### src/rtl/bmf_stream_decoder.sv
// Streaming Boolean-matrix-factorization decompressor.
// Each K-bit latent code becomes an M-bit word. Every output bit is the
// OR-of-AND product of the code with a programmable K x M basis matrix.
// The pipeline is registered and runs at full throughput. A one-entry skid
// register holds a word under backpressure, so in_ready comes from a flop.
module bmf_stream_decoder #(
  parameter int K  = 3,
  parameter int M  = 4,
  parameter int CW = 16,
  localparam int RW = (K > 1) ? $clog2(K) : 1
) (
  input  logic          clk,
  input  logic          rst_n,
  input  logic          in_valid,
  output logic          in_ready,
  input  logic [K-1:0]  in_code,
  output logic          out_valid,
  input  logic          out_ready,
  output logic [M-1:0]  out_data,
  input  logic          cfg_we,
  input  logic [RW-1:0] cfg_row,
  input  logic [M-1:0]  cfg_data,
  output logic          cfg_err,
  output logic [CW-1:0] out_count
);

  // K widened by one bit so that cfg_row can be range-checked without truncation
  localparam logic [RW:0] KV = (RW+1)'(K);

  logic [M-1:0] h [K];
  logic [M-1:0] word;
  logic         or_valid;
  logic [M-1:0] or_data;
  logic         sk_full;
  logic [M-1:0] sk_data;
  logic         accept;
  logic         handoff;

  assign accept    = in_valid & in_ready;
  assign handoff   = ~or_valid | out_ready;
  assign in_ready  = ~sk_full;
  assign out_valid = or_valid;
  assign out_data  = or_data;

  // Boolean product of the incoming code with the current basis (pre-write H)
  always_comb begin
    word = '0;
    for (int i = 0; i < K; i++) begin
      if (in_code[i]) word = word | h[i];
    end
  end

  // Output register and skid register; moves data so strict FIFO order is kept
  always_ff @(posedge clk) begin
    if (!rst_n) begin
      or_valid <= 1'b0;
      or_data  <= '0;
      sk_full  <= 1'b0;
      sk_data  <= '0;
    end else if (handoff) begin
      if (sk_full) begin
        or_valid <= 1'b1;
        or_data  <= sk_data;
        sk_full  <= accept;
        if (accept) sk_data <= word;
      end else begin
        or_valid <= accept;
        if (accept) or_data <= word;
      end
    end else if (accept) begin
      sk_full <= 1'b1;
      sk_data <= word;
    end
  end

  // Basis matrix: shifted-identity default, row writes apply from the next edge on
  always_ff @(posedge clk) begin
    if (!rst_n) begin
      for (int i = 0; i < K; i++) begin
        h[i] <= M'(1) << (i + 1);
      end
    end else begin
      for (int i = 0; i < K; i++) begin
        if (cfg_we && (cfg_row == RW'(i))) h[i] <= cfg_data;
      end
    end
  end

  // Sticky flag for writes addressed past the last basis row
  always_ff @(posedge clk) begin
    if (!rst_n) begin
      cfg_err <= 1'b0;
    end else if (cfg_we && ({1'b0, cfg_row} >= KV)) begin
      cfg_err <= 1'b1;
    end
  end

  // Wrapping count of words delivered downstream
  always_ff @(posedge clk) begin
    if (!rst_n) begin
      out_count <= '0;
    end else if (or_valid && out_ready) begin
      out_count <= out_count + CW'(1);
    end
  end

endmodule

### config.mk
export PLATFORM = asap7
export DESIGN_NAME = bmf_stream_decoder
export DESIGN_NICKNAME = d
export VERILOG_FILES = /design/src/rtl/bmf_stream_decoder.sv
export SDC_FILE = /design/constraint.sdc
export NUM_CORES = 1
export LEC_CHECK = 0
export ABC_CLOCK_PERIOD_IN_PS = 190
export BUFFER_PORTS_ARGS = -buffer_cell BUFx4_ASAP7_75t_R
export CAP_MARGIN = 5
export CORE_AREA = 2 2 10.4 10.6
export CORNER = BC
export DETAILED_ROUTE_END_ITERATION = 8
export DIE_AREA = 0 0 12.4 12.6
export GPL_TIMING_DRIVEN = 0
export PLACE_DENSITY = 0.63
export SKIP_CTS_REPAIR_TIMING = 1
export SYNTH_ARGS = -nofsm -noshare
export SYNTH_HDL_FRONTEND = slang
export SYNTH_SLANG_ARGS = --single-unit
### constraint.sdc
# times in ps, capacitances in fF
create_clock -name clk -period 190 [get_ports clk]
set_input_delay 38 -clock clk [delete_from_list [all_inputs] [get_ports clk]]
set_output_delay 38 -clock clk [all_outputs]
set_load 5 [all_outputs]
### Yosys cells after proc, flatten, opt, wreduce, memory -nomap -nowiden

Memories as Yosys holds them, arrays and structs flattened.
Cells that the tools add are included.
Widths: inputs -> output; s select.

| storage, ports and cells | value |
|---|---|
| output and inout bits | 23 |
| memories | 1 |
| bits in registers | 27 |
| bits of input ports | 14 |
| word-level logic and storage cells | 55 |
| memory bits (writable) | 12 |

| cells by class | value |
|---|---|
| magnitude comparators | 1 |
| $add $sub $neg | 1 |
| reduce and logical (&&, ||, !) cells | 9 |
| muxes and demuxes | 25 |
| equality and inequality tests | 3 |
| bitwise operators | 9 |

Memories:

| memory | words | width | read ports | clocked after memory_dff | wr ports | RTL line | text |
|---|---|---|---|---|---|---|---|
| h | 3 | 4 | 3 | 0 | 3 | 30 | `logic [M-1:0] h [K];` |

Operators with widths:

| kind | count |
|---|---|
| $mux 4 | 11 |
| $add 16x1->16 const B | 1 |
| $mux 1 | 14 |
| $or 4x4->4 | 2 |
| $logic_and 1x1->1 | 5 |
| $or 1x1->1 | 4 |
| $reduce_bool 2->1 | 2 |
| $eq 2x1->1 const B | 1 |
| $eq 2x2->1 const B | 1 |
| $ge 2x2->1 const B | 1 |
| $logic_not 2->1 | 1 |
| $ne 2x2->1 const B | 1 |
| $not 1->1 | 2 |
| $reduce_and 2->1 | 1 |
| $and 1x1->1 | 1 |

### Longest topological paths before layout

Gate-level depths: netlist (run 1).

| depth | value |
|---|---|
| depth in word-level cells | 8 |
| mapped depth | 5 |
| gate-level depth less buffers | 4 |

### Least setup slack after synthesis (run 1)

OpenSTA, ideal clock, no wires.

| path | value |
|---|---|
| kind | flip-flop to flip-flop |
| from | register or_valid (netlist: out_valid) |
| to | register out_count[12] |
| path buffers | 0 |
| library setup time | 15.2 ps |
| required time | 174.8 ps |
| slack | 19.2 ps |
| period minus slack after synthesis | 170.8 ps |
| cell stages (with the launch flop) | 5 |
| arrival time | 155.6 ps |
| cells stage by stage | DFFHQNx1 INVx1 AND5x1 AO31x2 AND3x2 |

| between the ends | value |
|---|---|
| cells in the longest elaborated chain, start to end | 1 |

Ends and longest elaborated chain:

| what | RTL line | text |
|---|---|---|
| start, declared | 32 | `logic or_valid;` |
| start signal, assigned | 67 | `or_valid <= accept;` |
| $logic_and 1x1->1 | 102 | `end else if (or_valid && out_ready) begin` |
| end signal, assigned | 103 | `out_count <= out_count + CW'(1);` |
| end, declared | 24 | `output logic [CW-1:0] out_count` |

Every way passes these cells.
A chain may end at the register's enable or synchronous reset.

### Final worst setup path (run 1)

| path | value |
|---|---|
| from | register out_count[10] |
| to | output out_count[10] |

No word-level cell between the ends.

==> metrics.md, run 1 <==
| Metric | Value |
|---|---|
| Setup repair after global routing missed its margin | `false` |
| Stage delay of the slowest cell on the critical path | `55 ps` |
| Worst-Skew Late Latency | `39 ps` |
| Wire length reported by the detailed router | `503 µm` |
| Share of the cycle needed by the critical path after routing | `0.945` |
| CP Max Fanout | `7` |
| CTS tree | `done` |
| Fill cell total of the finished layout | `377` |
| Number of placement rows | `31` |
| Yosys warns | `1` |
| Design area | `33.5 µm²` |
| Number of port buffers | `35` |
| Final total negative setup slack | `0 ps` |
| Fraction of final layout cells with drive strength greater than 1 | `0.381` |
| Ratio of total power to cell area | `17600 nW/µm²` |
| Most used flip-flop cell after synthesis | `DFFHQNx1_ASAP7_75t_R` |
| Maximum root-to-sink buffer count | `2` |
| Share of async-settable or async-resettable flops after synthesis | `0` |
| Clk sink count | `39` |
| Core Box Area | `69.6 µm²` |
| Total global routing overflow | `0` |
| Run status | `complete, no violations` |
| Iteration-0 DRC Markers | `65` |
| Worst min path class | `in2reg` |
| Number of top-level design ports | `37` |
| Final worst-path setup slack | `10.4 ps` |
| First-pass detailed-route iteration total | `4` |
| Static Leak | `21.2 nW` |
| Via-per-instance ratio | `5.77` |
| Inserted Clock Buffers | `5` |
| Layout Skew | `3.74 ps` |
| Worst path arrival time | `142 ps` |
| Syn Nets | `231` |
| Mean cell area of the mapped netlist | `0.126 µm²` |
| Fmax | `5.57 GHz` |
| Clock transition at the registers of the reported paths | `26 ps` |
| Most area-consuming cells after synthesis | `DFFHQNx1_ASAP7_75t_R (42%), INVx1_ASAP7_75t_R (5.8%), NAND2x1_ASAP7_75t_R (5.8%), OA211x2_ASAP7_75t_R (5.5%), AND3x1_ASAP7_75t_R (5.1%)` |
| Dominant delay contributor by cell family on the critical path | `flip-flops` |
| Starting density of the core | `0.393` |
| Total via count in the routed design | `1859` |
| Cell area after synthesis | `27.4 µm²` |
| Number of pins exceeding their max-slew limit in the final report | `0` |
| GPL Wtd Cong | `0.533` |
| Worst EP required | `152 ps` |
| Count of antenna-violating nets left after detailed routing | `0` |
| Category of the critical setup timing path | `reg2out` |
| #FFs+latches synth | `39` |
| Number of antenna diodes | `0` |
| Setup crit end kind | `primary output` |
| Critical Path Start | `out_count[10]$_SDFFE_PN0P_` |
| Biggest area consumer among synthesized cells | `DFFHQNx1_ASAP7_75t_R` |
| Average wire length per cell after detail routing | `1.56 µm` |
| Layout overhead on the synthesized area | `22.4%` |
| Most frequent cell after synthesis | `DFFHQNx1_ASAP7_75t_R` |
| Share of the yosys chip area belonging to registers | `0.415` |
| Critical-path cell with the highest stage delay | `DFFHQNx1_ASAP7_75t_R` |
| Top cell type's share of synthesized area | `0.415` |
| Critical R2R Launch | `out_count[2]$_SDFFE_PN0P_` |
| Max_cap viols | `0` |
| Post-detail-place hpwl | `396 µm` |
| Hold violation total from the final report | `0` |
| Overall die width | `12.4 µm` |
| Overall fraction of global-route tracks in use | `0.0413` |
| Number of distinct library cells after synthesis | `27` |
| Pre-CTS setup slack | `15.8 ps` |
| Startpoint type of the worst setup path | `flip-flop` |
| Pin count of the biggest net entering global routing | `12` |
| Mapped Cells | `217` |
| Cell Area, Placed | `32.8 µm²` |
| DIE AREA | `156 µm²` |
| Tightest Pin Transition | `42.8 ps` |
| Root buffer cell | `BUFx2_ASAP7_75t_R` |
| Final #Nets | `273` |
| Post-synth top cells | `DFFHQNx1_ASAP7_75t_R (39), INVx1_ASAP7_75t_R (36), NAND2x1_ASAP7_75t_R (18), AND3x1_ASAP7_75t_R (16)` |
| WP buf/inv | `2` |
| Final Critical Period | `180 ps` |
| Worst slew margin | `0.866` |
| First-pass GRT wire length | `857 µm` |
| Vias in the first global route | `1834` |
| Height of the chip | `12.6 µm` |
| Largest vdd supply drop | `4.45 mV` |
| Count of endpoints failing setup in the final report | `0` |
| H-tree lvl count | `2` |
| Worst-path cell chain | `INVx1 -> BUFx4` |
| # DRC | `0` |
| Hold path start | `cfg_data[0]` |
-- through the flow --
stage          hold slack [ps]  total power, mW  instances  utilization
3_3_place_gp              46.5            0.418        314        0.471
4_1_cts                   22.8            0.594        322        0.481
3_5_place_dp              46.0            0.418        314        0.471
5_1_grt                   21.2            0.607        322        0.481
2_1_floorplan             45.3            0.394        217            -
6_report                  24.0            0.590        322        0.481
-- state kept, by name (all words and copies together) (netlist names) --
name,flops
cfg_err,1
h,12
sk_full,1
out_data,4
out_count,16
out_valid,1
sk_data,4
-- final timing paths --
kind / slack (ps) / endpoint / cells after the start
max: 10 / out_count[10] / 2
min reg2reg: 48 / cfg_err$_SDFFE_PN0P_ / 2
max reg2reg: 17 / out_count[6]$_SDFFE_PN0P_ / 4
min: 24 / h[0][4]$_DFFE_PP_ / 2
-- where the power goes --
part	switching [mW]	internal, mW	total [mW]
logic	0.0391	0.0386	0.0777
registers	0.00690	0.321	0.328
clock network	0.100	0.0844	0.185
-- routing by layer --
| layer | global-route usage | wire (µm) | vias up |
|---|---|---|---|
| M3 | 0.0738 | 220 | 76 |
| M4 | 0.0191 | 43 | 24 |
| M7 | 0 | 0 | - |
| M1 | - | - | 819 |
| M2 | 0.0939 | 218 | 940 |
| M6 | 0 | 0 | 0 |
| M5 | 0.0166 | 21 | 0 |
-- layout by cell type, fill, tap and decap left out --
cell type             count
INVx3_ASAP7_75t_R         1
OA211x2_ASAP7_75t_R      13
OA21x2_ASAP7_75t_R        3
INVx1_ASAP7_75t_R        36
NOR2x1_ASAP7_75t_R        6
AND3x2_ASAP7_75t_R        1
AND5x1_ASAP7_75t_R        2
AND2x2_ASAP7_75t_R        8
AO21x1_ASAP7_75t_R       12
AOI21x1_ASAP7_75t_R       5
BUFx12_ASAP7_75t_R        1
OR3x1_ASAP7_75t_R        13
BUFx4_ASAP7_75t_R        35
BUFx6f_ASAP7_75t_R        1
DFFHQNx1_ASAP7_75t_R     39
OA222x2_ASAP7_75t_R       4
OA31x2_ASAP7_75t_R        1
OR5x1_ASAP7_75t_R         1
BUFx2_ASAP7_75t_R        16
AND4x1_ASAP7_75t_R        1
NOR3x1_ASAP7_75t_R        1
AND3x1_ASAP7_75t_R       16
NAND2x1_ASAP7_75t_R      18
XNOR2x2_ASAP7_75t_R       4
OAI21x1_ASAP7_75t_R       4
OR4x2_ASAP7_75t_R         2
AO31x2_ASAP7_75t_R        2
OR4x1_ASAP7_75t_R         7
OR2x2_ASAP7_75t_R         7
-- layout make-up --
type                       count  area (µm²)  share of cell area
timing repair buffer          35        3.57               0.107
multi-input combinational    131        13.6               0.405
tap                           62        1.81              0.0540
inverter                      37        1.65              0.0492
clock buffer                   8       0.744              0.0222
sequential                    39        11.4               0.339
buffer                        10       0.802              0.0239
-- kinds of logic (layout without fill, tap and decap cells) --
family / after synthesis / in the layout / synth area share
xor gates and xnor gates: 4 / 4 / 0.0234
DFF: 39 / 39 / 0.415
and+or+nand+nor: 83 / 83 / 0.278
AOI/OAI and AO/OA: 44 / 44 / 0.194
buffers and inverters: 47 / 90 / 0.0895
Power figures use the tool's default switching activity.
==> inputs of run 2 (changes only) <==
Settings changed: ABC_AREA set to 1, CORE_AREA 2 2 10.4 10.6 to 2 2 10.8 11, DIE_AREA 0 0 12.4 12.6 to 0 0 12.8 13.
==> run 2 against run 1 <==
  * Maximum frequency grew 1.8%
  * Setup slack gained 3.1 ps
  * Final cell count grew 8.7%
  * Critical path depth is the same
  * Critical path type unchanged
  * Critical endpoint unchanged
  * Highest routed layer unchanged
==> metrics.md, run 2 <==
| Metric | Value |
|---|---|
| Largest vdd supply drop | `3.54 mV (-20%)` |
| Setup repair after global routing missed its margin | `false` |
| Final-layout worst hold slack | `21.1 ps (-2.92 ps)` |
| Yosys warns | `1 (unchanged)` |
| Design area | `36.5 µm² (+9.1%)` |
| Inserted Clock Buffers | `5 (unchanged)` |
| Most used flip-flop cell after synthesis | `DFFHQNx1_ASAP7_75t_R` |
| Final Critical Period | `176 ps (-3.11 ps)` |
| Total global routing overflow | `0 (unchanged)` |
| Starting density of the core | `0.400 (+0.00689)` |
| Cell area after synthesis | `30.3 µm² (+10%)` |
| Mean cell area of the mapped netlist | `0.125 µm² (-0.93%)` |
| Largest registers | `out_count x16, h x12` |
| Average wire length per cell after detail routing | `1.53 µm (-2.3%)` |
| Static Leak | `21.2 nW (+0.16%)` |
| Layout Skew | `3.46 ps (-0.277 ps)` |
| Stage delay of the slowest cell on the critical path | `51 ps (-5 ps)` |
| Number of distinct library cells after synthesis | `25 (-7.4%)` |
| Via-per-instance ratio | `5.70 (-1.3%)` |
| Post-detail-place hpwl | `444 µm (+12%)` |
| Routed length on M4 | `39 µm (-9.3%)` |
| Cell Area, Placed | `35.8 µm² (+9.3%)` |
| DIE AREA | `166 µm² (+6.5%)` |
| Clock transition at the registers of the reported paths | `27 ps (about the same)` |
| Biggest area consumer among synthesized cells | `DFFHQNx1_ASAP7_75t_R` |
| Worst-Skew Late Latency | `39 ps (about the same)` |
| Post-synth top cells | `INVx1_ASAP7_75t_R (43), DFFHQNx1_ASAP7_75t_R (39), NOR2x1_ASAP7_75t_R (37), NAND2x1_ASAP7_75t_R (18), OAI21x1_ASAP7_75t_R (15)` |
| Fmax | `5.67 GHz (+1.8%)` |
| Share of the yosys chip area belonging to registers | `0.376 (-0.0394)` |
| WL M2 | `224 µm (+2.8%)` |
| CP Max Fanout | `4 (-3)` |
| Top cell type's share of synthesized area | `0.376 (-0.0394)` |
| Category of the critical setup timing path | `reg2out` |
| Final total negative setup slack | `0 ps (unchanged)` |
| Layout overhead on the synthesized area | `20.8%` |
| Fraction of final layout cells with drive strength greater than 1 | `0.311 (-0.0696)` |
| # DRC | `0 (unchanged)` |
| Wire length reported by the detailed router | `534 µm (+6.2%)` |
| Root buffer cell | `BUFx2_ASAP7_75t_R` |
| Startpoint type of the worst setup path | `flip-flop` |
| Count of endpoints failing setup in the final report | `0 (unchanged)` |
| Leading cell type in the layout, fill and taps excluded | `INVx1_ASAP7_75t_R` |
| Count of antenna-violating nets left after detailed routing | `0 (unchanged)` |
| Register-to-register setup slack | `23 ps (+6 ps)` |
| First-pass GRT wire length | `889 µm (+3.7%)` |
| Number of port buffers | `36 (+2.9%)` |
| Worst path arrival time | `138 ps (-3 ps)` |
| Ratio of total power to cell area | `16700 nW/µm² (-5.4%)` |
| Number of antenna diodes | `0 (unchanged)` |
| Tightest Pin Transition | `61.1 ps (+18.3 ps)` |
| H-tree lvl count | `2 (unchanged)` |
| Worst-path cell chain | `INVx1 -> BUFx4` |
| Routed length on M3 | `235 µm (+6.8%)` |
| Run status | `complete, no violations` |
| Final #Nets | `299 (+9.5%)` |
| Register name with the most flops | `out_count` |
| Setup crit end kind | `primary output` |
| Overall die width | `12.8 µm (+3.2%)` |
| Share of async-settable or async-resettable flops after synthesis | `0 (unchanged)` |
| Max_cap viols | `0 (unchanged)` |
| Overall power after layout | `608 µW (+3.1%)` |
| Iteration-0 DRC Markers | `37 (-43%)` |
| Number of placement rows | `32 (+3.2%)` |
| Clk sink count | `39 (unchanged)` |
| Height of the chip | `13 µm (+3.2%)` |
| Maximum root-to-sink buffer count | `2 (unchanged)` |
| Vias in the first global route | `1903 (+3.8%)` |
| Hold violation total from the final report | `0 (unchanged)` |
| GPL Wtd Cong | `0.534 (+0.17%)` |
| Share of the cycle needed by the critical path after routing | `0.929 (-0.0164)` |
| Most frequent cell after synthesis | `INVx1_ASAP7_75t_R` |
| Worst slew margin | `0.809 (-0.0572)` |
| Syn Nets | `256 (+11%)` |
| Overall fraction of global-route tracks in use | `0.0413 (-0.0000609)` |
| Pin count of the biggest net entering global routing | `12 (unchanged)` |
| Most area-consuming cells after synthesis | `DFFHQNx1_ASAP7_75t_R (38%), NOR2x1_ASAP7_75t_R (11%), INVx1_ASAP7_75t_R (6.2%), OAI21x1_ASAP7_75t_R (5.8%), NAND2x1_ASAP7_75t_R (5.2%)` |
| Final cell utilization of the core | `0.483 (+0.00205)` |
| Worst EP required | `152 ps (about the same)` |
| #FFs+latches synth | `39 (unchanged)` |
| Worst min path class | `in2reg` |
| Mapped Cells | `242 (+12%)` |
| CTS tree | `done` |
| Number of pins exceeding their max-slew limit in the final report | `0 (unchanged)` |
| Flip-flop count of the largest register after layout | `16 (unchanged)` |
| Total via count in the routed design | `1994 (+7.3%)` |
| First-pass detailed-route iteration total | `2 (-2)` |
| Number of top-level design ports | `37 (unchanged)` |
| Critical-path cell with the highest stage delay | `DFFHQNx1_ASAP7_75t_R` |
| Core Box Area | `75.6 µm² (+8.6%)` |
| Commonest cells after routing, fill and taps aside | `INVx1_ASAP7_75t_R (43), DFFHQNx1_ASAP7_75t_R (39), NOR2x1_ASAP7_75t_R (37), BUFx4_ASAP7_75t_R (36), NAND2x1_ASAP7_75t_R (18)` |
==> run 2: cell families after synthesis <==
family          count (synthesis)  share of synthesized area
simple gates                   97                      0.342
compound gates                 56                      0.203
buf+inv                        50                     0.0786
flops                          39                      0.376
==> run 2: worst max-delay path: cells and delay by family, from the launching register on <==
family / cells / cell delay, ps
DFF: 1 / 51
buffers and inverters: 2 / 48
==> run 2: layout make-up <==
cell class	instances	area, µm²
Timing Repair Buffer	36	3.67
Clock buffer	8	0.744
Sequential cell	39	11.4
Inverter	46	2.07
Fill cell	428	39.0
Multi-Input combinational cell	153	16.5
Tap cell	64	1.87
Buffer	4	0.306
==> run 2: per-layer routing <==
layer,up-vias,share of wire,GRT usage
M5,0,0.064,0.0201
M7,-,0,0
M1,857,-,-
M2,1032,0.42,0.0922
M4,30,0.073,0.0138
M3,75,0.44,0.0758
M6,0,0,0
==> run 2: path summary, 6_finish.rpt <==
check,start,to,cells after the start
setup / recovery,out_count[10]$_SDFFE_PN0P_,out_count[10],2
hold / removal,cfg_data[3],h[0][3]$_DFFE_PP_,3
setup reg to reg,out_valid$_SDFFE_PN0P_,out_count[9]$_SDFFE_PN0P_,6
hold reg to reg,h[0][10]$_DFFE_PP_,h[0][10]$_DFFE_PP_,1
==> run 2: where the power goes <==
| part | total [mW] | leakage (nW) | switching [mW] | internal (mW) |
|---|---|---|---|---|
| clock network | 0.185 | 0.533 | 0.101 | 0.0844 |
| logic | 0.0949 | 14.4 | 0.0532 | 0.0417 |
| registers | 0.328 | 6.26 | 0.00658 | 0.322 |
| total | 0.608 | 21.2 | 0.160 | 0.448 |
==> run 2: per-stage QoR <==
stage / setup slack (ps) / instances
finish: 13.6 / 350
detailed placement: 13.5 / 342
floorplan: 24.2 / 242
global route: 7.35 / 350
CTS: 12.9 / 350
global placement: 14.7 / 342
==> inputs of run 3 (changes only) <==
Settings changed: MAX_ROUTING_LAYER set to M5.
==> run 3 against run 2 <==
  * Sequential share of layout area unchanged
  * Register-to-register slack about the same
  * Sequential cell count unchanged
  * Largest cell class unchanged
  * Clock-buffer cell count unchanged
  * Non-clock buffer count unchanged
  * Critical path type unchanged
  * Maximum frequency increased by 0.19%
  * Cell area unchanged
  * Via count decreased by 1.2%
  * Worst hold slack improved by 0.13 ps
==> metrics.md, run 3 (same netlist as run 2, synthesis figures left out) <==
| Metric | Value |
|---|---|
| GPL Wtd Cong | `0.574 (+7.4%)` |
| Total global routing overflow | `0 (unchanged)` |
| Path depth of the worst reg2reg path | `6 (unchanged)` |
| Max_cap viols | `0 (unchanged)` |
| Number of pins exceeding their max-slew limit in the final report | `0 (unchanged)` |
| Startpoint type of the worst setup path | `flip-flop` |
| Leading cell type in the layout, fill and taps excluded | `INVx1_ASAP7_75t_R` |
| Endpoint of the worst hold-timing path | `h[0][3]$_DFFE_PP_` |
| Core Box Area | `75.6 µm² (unchanged)` |
| Post-detail-place hpwl | `444 µm (unchanged)` |
| Fmax | `5.68 GHz (+0.19%)` |
| # DRC | `0 (unchanged)` |
| Starting density of the core | `0.400 (unchanged)` |
| Overall die width | `12.8 µm (unchanged)` |
| First-pass GRT wire length | `890 µm (+0.11%)` |
| Hold path start | `cfg_data[3]` |
| Cell Area, Placed | `35.8 µm² (unchanged)` |
| Root buffer cell | `BUFx2_ASAP7_75t_R` |
| WL M2 | `228 µm (+1.8%)` |
| First-pass detailed-route iteration total | `2 (unchanged)` |
| DIE AREA | `166 µm² (unchanged)` |
| Largest vdd supply drop | `3.54 mV (about the same)` |
| Height of the chip | `13 µm (unchanged)` |
| Routed length on M4 | `36 µm (-7.7%)` |
| Via-per-instance ratio | `5.63 (-1.2%)` |
| CP Max Fanout | `4 (unchanged)` |
| Worst path arrival time | `138 ps (about the same)` |
| Static Leak | `21.2 nW (unchanged)` |
| Count of antenna-violating nets left after detailed routing | `0 (unchanged)` |
| Number of placement rows | `32 (unchanged)` |
| Design area | `36.5 µm² (unchanged)` |
| WP buf/inv | `2 (unchanged)` |
| Ratio of total power to cell area | `16600 nW/µm² (-0.17%)` |
| Setup crit end kind | `primary output` |
| Pin count of the biggest net entering global routing | `12 (unchanged)` |
| H-tree lvl count | `2 (unchanged)` |
| Clock transition at the registers of the reported paths | `26 ps (about the same)` |
| Dominant delay contributor by cell family on the critical path | `flip-flops` |
| Number of port buffers | `36 (unchanged)` |
| Register name with the most flops | `out_count` |
| Non-filler instance count after layout | `350 (unchanged)` |
| Stage delay of the slowest cell on the critical path | `50 ps (about the same)` |
| Count of endpoints failing setup in the final report | `0 (unchanged)` |
| Overall power after layout | `607 µW (-0.17%)` |
| Worst-path cell chain | `INVx1 -> BUFx4` |
| Worst min path class | `in2reg` |
| Vias in the first global route | `1908 (+0.26%)` |
| Tightest Pin Transition | `61.1 ps (-0.0112 ps)` |
| Average wire length per cell after detail routing | `1.52 µm (-0.19%)` |
| Critical-path cell with the highest stage delay | `DFFHQNx1_ASAP7_75t_R` |
| Flip-flop count of the largest register after layout | `16 (unchanged)` |
| Critical R2R Launch | `out_valid$_SDFFE_PN0P_` |
| Layout overhead on the synthesized area | `20.8% (unchanged)` |
| Layout Skew | `3.24 ps (-0.219 ps)` |
| Clk sink count | `39 (unchanged)` |
| Dpl cells | `342 (unchanged)` |
| Share of the cycle needed by the critical path after routing | `0.927 (-0.00173)` |
| Number of antenna diodes | `0 (unchanged)` |
| Largest registers | `out_count x16, h x12` |
| Inserted Clock Buffers | `5 (unchanged)` |
| Overall fraction of global-route tracks in use | `0.0538 (+0.0126)` |
| Setup repair after global routing missed its margin | `false` |
| Worst EP required | `152 ps (about the same)` |
| Worst hold path stage count | `3 (unchanged)` |
| Total via count in the routed design | `1971 (-1.2%)` |
| Iteration-0 DRC Markers | `30 (-19%)` |
| Final total negative setup slack | `0 ps (unchanged)` |
| Hold violation total from the final report | `0 (unchanged)` |
| Worst slew margin | `0.809 (about the same)` |
| Maximum root-to-sink buffer count | `2 (unchanged)` |
| Run status | `complete, no violations` |
| Wire length reported by the detailed router | `533 µm (-0.19%)` |
| Final Critical Period | `176 ps (-0.328 ps)` |
| Register-to-register setup slack | `23 ps (about the same)` |
| Number of top-level design ports | `37 (unchanged)` |
| RR Endpoint | `out_count[9]$_SDFFE_PN0P_` |
| CTS tree | `done` |
| Fraction of final layout cells with drive strength greater than 1 | `0.311 (unchanged)` |
| Commonest cells after routing, fill and taps aside | `INVx1_ASAP7_75t_R (43), DFFHQNx1_ASAP7_75t_R (39), NOR2x1_ASAP7_75t_R (37), BUFx4_ASAP7_75t_R (36), NAND2x1_ASAP7_75t_R (18)` |
| Category of the critical setup timing path | `reg2out` |
| Worst-Skew Late Latency | `39 ps (about the same)` |
| Routed length on M3 | `228 µm (-3.0%)` |
| Final #Nets | `299 (unchanged)` |
-- run 3: cell counts in the layout (fill, tap and decap cells not counted) --
Identical to the previous run, type by type.
-- run 3: cell type report --
class | count | area, µm²
Buffer | 4 | 0.306
Tap cell | 64 | 1.87
Sequential cell | 39 | 11.4
Clock buffer | 8 | 0.744
Timing Repair Buffer | 36 | 3.67
Multi-Input combinational cell | 153 | 16.5
Inverter | 46 | 2.07
Fill cell | 428 | 39.0
-- run 3: routing by layer --
metal / up-vias / share of wire / global-route usage
M1: 857 / - / -
M2: 1017 / 0.43 / 0.0934
M3: 69 / 0.43 / 0.0740
M4: 28 / 0.068 / 0.0133
M5: 0 / 0.073 / 0.0220
M6: 0 / 0 / -
M7: - / 0 / -
-- run 3: worst max-delay path by stage --
stage,to,cells past startpoint,slack [ps],from
2_1_floorplan,sk_data[0]$_SDFFE_PN0P_,5,24,sk_full$_SDFFE_PN0P_
3_3_place_gp,out_count[9]$_SDFFE_PN0P_,8,15,out_ready
3_5_place_dp,out_count[9]$_SDFFE_PN0P_,8,13,out_ready
4_1_cts,out_count[10],2,13,out_count[10]$_SDFFE_PN0P_
5_1_grt,out_count[10],2,7,out_count[10]$_SDFFE_PN0P_
6_report,out_count[10],2,14,out_count[10]$_SDFFE_PN0P_
-- run 3: where the power goes --
part           total [mW]  switching [mW]  internal (mW)
combinational      0.0949          0.0531         0.0417
clock               0.184          0.0997         0.0844
sequential          0.328         0.00658          0.322
-- run 3: tightest hold or removal path, stage by stage --
cell and delay [ps]:
BUFx4_ASAP7_75t_R 16, NAND2x1_ASAP7_75t_R 12, AOI21x1_ASAP7_75t_R 7
-- run 3: stage by stage --
stage	setup WS (ps)	hold WS, ps	utilization
after detailed placement	13.4	35.2	0.474
final	13.9	21.3	0.483
after floorplan	24.2	34.0	-
after CTS	12.9	19.9	0.483
after global routing	7.18	19.1	0.483
after global placement	14.6	34.9	0.474
